<file path="src/rtl/sys_cntr_pkg.sv">
// Opcodes and FSM state encoding shared by the system command controllers.
package sys_cntr_pkg;

    localparam logic [7:0] CMD_WR     = 8'hAA;
    localparam logic [7:0] CMD_RD     = 8'hBB;
    localparam logic [7:0] CMD_ALU_OP = 8'hCC;
    localparam logic [7:0] CMD_ALU    = 8'hDD;
    localparam logic [7:0] CMD_BURST  = 8'hEE;

    typedef enum logic [3:0] {
        ST_IDLE,
        ST_WR_ADDR,
        ST_WR_DATA,
        ST_RD_ADDR,
        ST_OP_A,
        ST_OP_B,
        ST_FUN,
        ST_ALU_HOLD,
        ST_BW_CNT,
        ST_BW_ADDR,
        ST_BW_DATA
    } state_e;

endpackage

</file>
<file path="src/rtl/sys_frame_timer.sv">
// Inter-byte watchdog: reloads on clear, counts down while enabled and
// pulses expire_c for one cycle after TIMEOUT enabled cycles without a clear.
module sys_frame_timer #(
    parameter int unsigned TIMEOUT = 1024
) (
    input  logic CLK,
    input  logic Reset,
    input  logic clr,
    input  logic en,
    output logic expire_c
);

    localparam int unsigned CNT_W = $clog2(TIMEOUT) + 1;
    localparam logic [CNT_W-1:0] LOAD_VAL = CNT_W'(TIMEOUT - 1);

    logic [CNT_W-1:0] cnt;

    assign expire_c = en && !clr && (cnt == '0);

    always_ff @(posedge CLK or posedge Reset) begin
        if (Reset) begin
            cnt <= LOAD_VAL;
        end else if (clr || expire_c) begin
            cnt <= LOAD_VAL;
        end else if (en) begin
            cnt <= cnt - CNT_W'(1);
        end
    end

endmodule

</file>
<file path="src/rtl/sys_cmd_decoder.sv">
// Receive-side system controller: turns UART byte frames into register-file,
// ALU and burst-write strobes, with frame timeout and error reporting.
module sys_cmd_decoder
    import sys_cntr_pkg::*;
#(
    parameter int unsigned WIDTH    = 8,
    parameter int unsigned DEPTH    = 16,
    parameter int unsigned FUN_W    = 4,
    parameter int unsigned OP_BASE  = 0,
    parameter int unsigned ALU_WAIT = 2,
    parameter int unsigned TIMEOUT  = 1024,
    localparam int unsigned ADDR_W  = $clog2(DEPTH)
) (
    input  logic              CLK,
    input  logic              Reset,
    input  logic [WIDTH-1:0]  Rx_P_Data,
    input  logic              RxValid,
    output logic              ALU_EN,
    output logic [FUN_W-1:0]  ALU_FUN,
    output logic [ADDR_W-1:0] Reg_File_Address,
    output logic              WrEN,
    output logic              RdEN,
    output logic [WIDTH-1:0]  WrData,
    output logic              CLK_GATE_EN,
    output logic              Frame_Err,
    output logic              Busy
);

    localparam int unsigned HOLD_W = $clog2(ALU_WAIT + 1);
    localparam logic [ADDR_W-1:0] OP_A_ADDR = ADDR_W'(OP_BASE % DEPTH);
    localparam logic [ADDR_W-1:0] OP_B_ADDR = ADDR_W'((OP_BASE + 1) % DEPTH);
    localparam logic [ADDR_W-1:0] LAST_ADDR = ADDR_W'(DEPTH - 1);

    state_e            state;
    logic [ADDR_W-1:0] frame_addr;
    logic [WIDTH-1:0]  bw_left;
    logic [HOLD_W-1:0] hold_cnt;
    logic              timer_en_c;
    logic              timer_clr_c;
    logic              timeout_c;
    logic [7:0]        opcode_c;
    logic [ADDR_W-1:0] rx_addr_c;
    logic [ADDR_W-1:0] next_addr_c;

    assign opcode_c    = Rx_P_Data[7:0];
    assign rx_addr_c   = Rx_P_Data[ADDR_W-1:0];
    assign next_addr_c = (frame_addr == LAST_ADDR) ? '0 : frame_addr + ADDR_W'(1);

    // Watchdog runs only while waiting for the next byte of a frame.
    assign timer_en_c  = (state != ST_IDLE) && (state != ST_ALU_HOLD);
    assign timer_clr_c = RxValid || !timer_en_c;

    sys_frame_timer #(
        .TIMEOUT (TIMEOUT)
    ) u_frame_timer (
        .CLK      (CLK),
        .Reset    (Reset),
        .clr      (timer_clr_c),
        .en       (timer_en_c),
        .expire_c (timeout_c)
    );

    // ALU_HOLD covers the ALU_EN cycle plus ALU_WAIT further gated cycles.
    always_ff @(posedge CLK or posedge Reset) begin
        if (Reset) begin
            state            <= ST_IDLE;
            frame_addr       <= '0;
            bw_left          <= '0;
            hold_cnt         <= '0;
            ALU_EN           <= 1'b0;
            ALU_FUN          <= '0;
            Reg_File_Address <= '0;
            WrEN             <= 1'b0;
            RdEN             <= 1'b0;
            WrData           <= '0;
            CLK_GATE_EN      <= 1'b0;
            Frame_Err        <= 1'b0;
            Busy             <= 1'b0;
        end else begin
            ALU_EN    <= 1'b0;
            WrEN      <= 1'b0;
            RdEN      <= 1'b0;
            Frame_Err <= 1'b0;
            if (timeout_c) begin
                state       <= ST_IDLE;
                Busy        <= 1'b0;
                CLK_GATE_EN <= 1'b0;
                Frame_Err   <= 1'b1;
            end else begin
                case (state)
                    ST_IDLE: if (RxValid) begin
                        Busy <= 1'b1;
                        case (opcode_c)
                            CMD_WR:     state <= ST_WR_ADDR;
                            CMD_RD:     state <= ST_RD_ADDR;
                            CMD_ALU_OP: begin state <= ST_OP_A; CLK_GATE_EN <= 1'b1; end
                            CMD_ALU:    begin state <= ST_FUN;  CLK_GATE_EN <= 1'b1; end
                            CMD_BURST:  state <= ST_BW_CNT;
                            default: begin
                                Busy      <= 1'b0;
                                Frame_Err <= 1'b1;
                            end
                        endcase
                    end
                    ST_WR_ADDR: if (RxValid) begin
                        frame_addr <= rx_addr_c;
                        state      <= ST_WR_DATA;
                    end
                    ST_WR_DATA: if (RxValid) begin
                        WrEN             <= 1'b1;
                        Reg_File_Address <= frame_addr;
                        WrData           <= Rx_P_Data;
                        state            <= ST_IDLE;
                        Busy             <= 1'b0;
                    end
                    ST_RD_ADDR: if (RxValid) begin
                        RdEN             <= 1'b1;
                        Reg_File_Address <= rx_addr_c;
                        state            <= ST_IDLE;
                        Busy             <= 1'b0;
                    end
                    ST_OP_A: if (RxValid) begin
                        WrEN             <= 1'b1;
                        Reg_File_Address <= OP_A_ADDR;
                        WrData           <= Rx_P_Data;
                        state            <= ST_OP_B;
                    end
                    ST_OP_B: if (RxValid) begin
                        WrEN             <= 1'b1;
                        Reg_File_Address <= OP_B_ADDR;
                        WrData           <= Rx_P_Data;
                        state            <= ST_FUN;
                    end
                    ST_FUN: if (RxValid) begin
                        ALU_EN   <= 1'b1;
                        ALU_FUN  <= Rx_P_Data[FUN_W-1:0];
                        hold_cnt <= HOLD_W'(ALU_WAIT);
                        state    <= ST_ALU_HOLD;
                    end
                    ST_ALU_HOLD: begin
                        if (RxValid) begin
                            Frame_Err <= 1'b1;
                        end
                        if (hold_cnt == '0) begin
                            state       <= ST_IDLE;
                            Busy        <= 1'b0;
                            CLK_GATE_EN <= 1'b0;
                        end else begin
                            hold_cnt <= hold_cnt - HOLD_W'(1);
                        end
                    end
                    ST_BW_CNT: if (RxValid) begin
                        if (Rx_P_Data == '0) begin
                            Frame_Err <= 1'b1;
                            state     <= ST_IDLE;
                            Busy      <= 1'b0;
                        end else begin
                            bw_left <= Rx_P_Data;
                            state   <= ST_BW_ADDR;
                        end
                    end
                    ST_BW_ADDR: if (RxValid) begin
                        frame_addr <= rx_addr_c;
                        state      <= ST_BW_DATA;
                    end
                    ST_BW_DATA: if (RxValid) begin
                        WrEN             <= 1'b1;
                        Reg_File_Address <= frame_addr;
                        WrData           <= Rx_P_Data;
                        frame_addr       <= next_addr_c;
                        bw_left          <= bw_left - WIDTH'(1);
                        if (bw_left == WIDTH'(1)) begin
                            state <= ST_IDLE;
                            Busy  <= 1'b0;
                        end
                    end
                    default: begin
                        state       <= ST_IDLE;
                        Busy        <= 1'b0;
                        CLK_GATE_EN <= 1'b0;
                    end
                endcase
            end
        end
    end

endmodule

</file>
<file path="config.mk">
export PLATFORM = ihp-sg13g2
export DESIGN_NAME = sys_cmd_decoder
export DESIGN_NICKNAME = d
export VERILOG_FILES = /design/src/rtl/sys_cntr_pkg.sv /design/src/rtl/sys_frame_timer.sv /design/src/rtl/sys_cmd_decoder.sv
export SDC_FILE = /design/constraint.sdc
export NUM_CORES = 1
export LEC_CHECK = 0
export ABC_AREA = 1
export BUFFER_PORTS_ARGS = -buffer_cell sg13g2_buf_2
export CAP_MARGIN = 10
export CELL_PAD_IN_SITES_DETAIL_PLACEMENT = 1
export CELL_PAD_IN_SITES_GLOBAL_PLACEMENT = 1
export CORE_UTILIZATION = 37
export CTS_CLUSTER_DIAMETER = 50
export CTS_CLUSTER_SIZE = 4
export DETAILED_ROUTE_END_ITERATION = 8
export GPL_ROUTABILITY_DRIVEN = 1
export PLACE_DENSITY_LB_ADDON = 0.1
export SETUP_SLACK_MARGIN = 0.02
export SYNTH_ARGS = -nofsm -noshare
export SYNTH_HDL_FRONTEND = slang
export SYNTH_HIERARCHICAL = 1
export SYNTH_SLANG_ARGS = --single-unit
export TNS_END_PERCENT = 30
</file>
<file path="constraint.sdc">
create_clock -name CLK -period 2.25 [get_ports CLK]
set_input_delay 0.225 -clock CLK [delete_from_list [all_inputs] [get_ports CLK]]
set_output_delay 0.225 -clock CLK [all_outputs]
set_load 0.02 [all_outputs]
</file>
==> impl_metrics.ini, run 1 <==
[status]
status = completed

[synthesis]
ys_types = 32
synth_top_cell_by_area = dfrbpq_1
synth_ff_type = dfrbpq_1
synth_nets = 376
synthDominantCellAreaShare_pct = 48.4
yosysSeqAreaShare_pct = 48.4
postSynthAreaPerCell_sq_um = 14.1
ys_ff_latch = 51
synth_area_leaders = dfrbpq_1 48%, nand2_1 11%, nor2_1 6.0%, o21ai_1 5.6%, inv_1 4.6%
syn_inst = 365
syn-cell-area_sq_um = 5160
yosys_warnings = 4

[global_routing]
grt_antenna_before_repair = 0
grt_pass1_wl_mm = 16.8
gr-usage-all-layers_pct = 6.25
grt_max_degree = 9
grt-ovfl-total = 0
grt_pass1_vias = 2710

[detailed_routing]
wirelength_mm = 10.5
first_pass_iters = 4
postRouteAntennaNets = 0
viasPerCell = 6.00
wl_per_cell_um = 25.3
vias = 2504
drc = 0
drtIter0Drc = 95

[layout]
drive_gt1_share_pct = 17.0
final_util_pct = 42.1
nNetsFinal = 425
syn_to_final_growth_pct = 8.78
final_cell_mix = 77 x nand2_1, 51 x dfrbpq_1, 49 x inv_1
finalInstanceArea_sq_um = 5620
final_common_cell = nand2_1
antennaDiodeCount = 0

[sta]
maxClockFrequency_mhz = 509
fin_crit_sh_pct = 87.2
slew_headroom_pct = 88.5
setup_violations = 0
drv_fanout = 0
rsz0062_at_grt = false
drv_slew = 0
tightest_slew_ps = 289
skew_ps = 13.4
period_needed_ps = 1960
finalHoldViolCount = 0
setup_tns_ps = 0

[worst_setup_path]
crit_slowest_cell = dfrbpq_1
cp_max_fo = 8
cp.arrival_ps = 2080
cpPeakStageDelay_ps = 280
crit_top_cell = nand2_1
required_ps = 2360
worst-setup-path-type = flop to flop
rrSetupSlack_ps = 290
path_cells = nand2_1 -> inv_1 -> nand2_1 -> and2_1 -> nand2_1 -> nor3_2 -> nor2b_2 -> nor2_1 -> nor2b_1 -> a21oi_1 -> nand3_1 -> nor2b_1 -> nand2_1 -> nand2_1
start_kind = flop
critPathCaptureType = flop

[die]
taps = 0
row_count = 30
fp.dieArea_sq_um = 23500
start_util_pct = 38.7
die_x_um = 153
die_height_um = 153
design.core.area_sq_um = 13300
io_pins = 33

[cts]
cts_buffers = 9
cts_tree = done
htree_num_levels = 3
worstSkewPairLatency_ps = 240
cts_max_path_buffers = 2
hold_buffers = 0
clkSlewWorstSetupHoldPaths_ps = 60
clock-sinks = 51
cts.repair.resized = 0
postCtsSetupBuffers = 0
clock-root-buffer = buf_4

[placement]
post_dp_cell_area_sq_um = 5460
dp_hpwl_mm = 8.13
gp_congestion = 0.462
portBuffers = 32

[hold_path]
hp-class = input pin to flop

[pwr]
leakage_nw = 462
ir_worst_vdd_uv = 5900
p_per_area_nw_per_um2 = 522

[run]
drv_cap = 0
cells by family (layout without fill, tap and decap cells):
logic type | after synthesis | count (layout) | synth area share, %
xor+xnor | 3 | 3 | 0.843
compound gates | 69 | 69 | 12.8
simple gates | 184 | 184 | 29.6
buf+inv | 55 | 107 | 7.27
flops | 51 | 51 | 48.4
mux | 3 | 3 | 1.05
power breakdown:
group	switching [mW]	total, mW	internal (mW)
Clock	0.208	0.363	0.154
Combinational	0.563	0.882	0.319
Sequential	0.111	1.69	1.58
cell type report:
class                           count  area (sq um)
Fill cell                         995          7720
Sequential cell                    51          2500
Multi-Input combinational cell    259          2290
Timing Repair Buffer               42           363
Inverter                           51           305
Clock buffer                        9           131
Clock inverter                      5          27.2
worst paths after layout:
| check | start | end | cells after the start |
|---|---|---|---|
| max | state[0] | state[2] | 14 |
| min | Rx_P_Data[7] | WrData[7] | 2 |
| max reg2reg | state[0] | state[2] | 14 |
| min reg2reg | u_frame_timer/cnt[10] | u_frame_timer/cnt[10] | 2 |
| max in group asynchronous | Reset | Frame_Err | 4 |
| min in group asynchronous | Reset | Reg_File_Address[0] | 2 |
registers in the layout, indices dropped and copies added, names as in the netlist:
name	flops
ALU_FUN	4
state	4
WrData	8
Busy	1
Frame_Err	1
CLK_GATE_EN	1
bw_left	8
u_frame_timer/cnt	11
frame_addr	4
WrEN	1
RdEN	1
hold_cnt	2
ALU_EN	1
Reg_File_Address	4
worst max-delay path, delay by kind of cell (launching register included):
family,cells,cell delay (ps)
buffers and inverters,1,70
and+or+nand+nor,12,1350
DFF,1,280
AOI/OAI and AO/OA,1,130
cell usage after synthesis, types with 2 or more instances:
master	number
a21oi_2	2
nand2b_2	2
buf_8	2
nor2b_1	8
a22oi_1	8
xnor2_1	2
nor4_1	3
nand3_1	11
nand2_1	77
inv_1	44
dfrbpq_1	51
inv_2	5
nand2_2	9
nand2b_1	7
nand4_1	5
nor2_2	6
nor3_1	7
a21o_1	3
a21oi_1	24
nor2_1	43
nor3_2	2
mux2_1	3
o21ai_1	32
through the flow:
step	total power [mW]	std cells	hold slack, ps	setup slack, ps
5_1_grt	3.12	417	206	22.6
3_5_place_dp	2.60	403	274	276
4_1_cts	2.96	417	209	209
2_1_floorplan	2.31	365	258	605
3_3_place_gp	2.58	403	277	317
6_report	2.93	417	218	287
per-layer routing:
layer   wire length (um)  track usage (%)
Metal5                 0                0
Metal3              4830             10.2
Metal2              5550             15.1
Metal4               156            0.253
No activity file was read; power rests on OpenSTA's default activity.
==> run 2: changes to the inputs <==
- CORE_ASPECT_RATIO: unset -> 1.1
- SYNTH_HIERARCHICAL: 1 -> unset
==> run 2 against run 1 <==
Synthesized area down 7.8%. Core utilization down 0.24 points. Critical endpoint is now state[3]. Sequential share of layout area up 2.9 points. Clock skew down 10 ps. Clock-buffer cell count unchanged. Die area down 6.0%. Critical path type unchanged. Flip-flop and latch count unchanged. Non-clock buffer count up 3. Global-route usage up 0.12 points.
==> impl_metrics.ini, run 2 <==
[layout]
drive_gt1_share_pct = 12.5
regMostFlops = u_frame_timer.cnt
finalInstanceArea_sq_um = 5280
final_common_cell = inv_1
final_util_pct = 41.9
seq_area_sq_um = 2500
antennaDiodeCount = 0
multi_input_area_sq_um = 1960
syn_to_final_growth_pct = 10.8
reg.largest.list = u_frame_timer.cnt x11, WrData x8, bw_left x8
layout.cells.non_filler = 385
final_cell_mix = 56 x inv_1, 55 x nand2_1, 51 x dfrbpq_1
fillerInstances = 929
largest_register_ffs = 11
nNetsFinal = 393

[worst_setup_path]
required_ps = 2370
cp_max_fo = 7
worst-setup-path-type = flop to flop
critPathCaptureType = flop
r2r_cells = 11
start_kind = flop
cp.arrival_ps = 1860

[synthesis]
synth_nets = 341
synth_top_cell_by_area = dfrbpq_1
syn_inst = 330
synth_area_leaders = dfrbpq_1 52%, nand2_1 8.4%, o21ai_1 6.7%, nor2_1 6.1%, inv_1 5.8%
ys_ff_latch = 51
synthDominantCellAreaShare_pct = 52.5
syn-cell-area_sq_um = 4760
yosysMostFrequentCell = nand2_1
synth_ff_type = dfrbpq_1
postSynthAreaPerCell_sq_um = 14.4
yosysSeqAreaShare_pct = 52.5
synth_common_cells = 55 x nand2_1, 51 x dfrbpq_1, 51 x inv_1, 40 x nor2_1, 35 x o21ai_1
ys_types = 23
yosys_warnings = 1

[cts]
cts.repair.resized = 0
postCtsSetupBuffers = 0
clock-root-buffer = buf_4
cts_max_path_buffers = 2
htree_num_levels = 3
worstSkewPairLatency_ps = 230
clock-sinks = 51
clkSlewWorstSetupHoldPaths_ps = 50
hold_buffers = 0
cts_buffers = 9
cts_tree = done

[pwr]
ir_worst_vdd_uv = 4470
leakage_nw = 439
finalPower_mw = 2.76
p_per_area_nw_per_um2 = 523

[sta]
slew_headroom_pct = 79.2
setup_violations = 0
period_needed_ps = 1730
drv_fanout = 0
fin_crit_sh_pct = 77.1
rsz0062_at_grt = false
setup_tns_ps = 0
finalHoldViolCount = 0
drv_slew = 0
skew_ps = 2.98
maxClockFrequency_mhz = 576
tightest_slew_ps = 521

[die]
start_util_pct = 37.8
row_count = 31
fp.dieArea_sq_um = 22000
io_pins = 33
die_height_um = 154
taps = 0
die_x_um = 143
design.core.area_sq_um = 12600

[detailed_routing]
vias = 2331
drtIter0Drc = 104
first_pass_iters = 5
drc = 0
wirelength_mm = 9.81
postRouteAntennaNets = 0
viasPerCell = 6.05
wl_per_cell_um = 25.5

[global_routing]
grt_pass1_wl_mm = 15.8
grt_max_degree = 9
grt_antenna_before_repair = 0
gr-usage-all-layers_pct = 6.37
grt_pass1_vias = 2522
grt-ovfl-total = 0

[placement]
gp_congestion = 0.481
portBuffers = 32
post_dp_cell_area_sq_um = 5120
place_inst = 371
dp_hpwl_mm = 7.75

[run]
drv_cap = 0

[hold_path]
hp-class = input pin to flop
min_path_cells = 3

[status]
status = completed
-- run 2: path summary, 6_finish.rpt --
kind	start	end	slack, ps
min in group asynchronous	Reset	u_frame_timer.cnt[1]	350
max in group asynchronous	Reset	CLK_GATE_EN	1340
worst min register to register	Reg_File_Address[1]	Reg_File_Address[1]	290
worst max-delay path	state[0]	state[3]	520
worst max register to register	state[0]	state[3]	520
worst min-delay path	Rx_P_Data[4]	WrData[4]	200
-- run 2: logic make-up (layout without fill, tap and decap cells) --
logic type	count (synthesis)	count (layout)	synth area share, %
buffers and inverters	55	110	6.44
DFF	51	51	52.5
AOI/OAI and AO/OA	72	72	14.4
muxes	1	1	0.381
and+or+nand+nor	151	151	26.3
-- run 2: layer usage --
metal | share of wire, % | global-route usage (%) | vias to the layer above | wire (um)
Metal3 | 44 | 10.4 | 31 | 4280
Metal2 | 54 | 15.6 | 1064 | 5330
Metal4 | 1.9 | 0 | 2 | 185
Metal1 | - | - | 1234 | -
Metal5 | 0.24 | 0 | - | 24
-- run 2: report_power, final --
part	switching, mW	internal, mW
combinational	0.485	0.282
sequential	0.0986	1.54
clock	0.197	0.154
-- run 2: cell type report --
class | instances | share of cell area, %
repair buffers | 45 | 7.29
clock inverters | 5 | 0.516
multi-input cells | 224 | 37.1
flip-flops and latches | 51 | 47.4
clock buffers | 9 | 2.48
inverters | 51 | 5.26
-- run 2: worst max-delay path: stages (launching register included) --
cell and delay [ps]:
dfrbpq_1 270, inv_1 150, nand3_1 160, inv_1 130, nor3_2 150, nand4_1 270
nand2_1 110, nor2b_1 60, nor2_2 120, nand2_2 100, nand2_1 50, nand2_1 50
-- run 2: metrics by stage --
stage | setup WS, ps | hold WS [ps]
finish | 515 | 204
global route | 266 | 176
CTS | 516 | 186
detailed placement | 540 | 282
global placement | 640 | 269
floorplan | 861 | 258
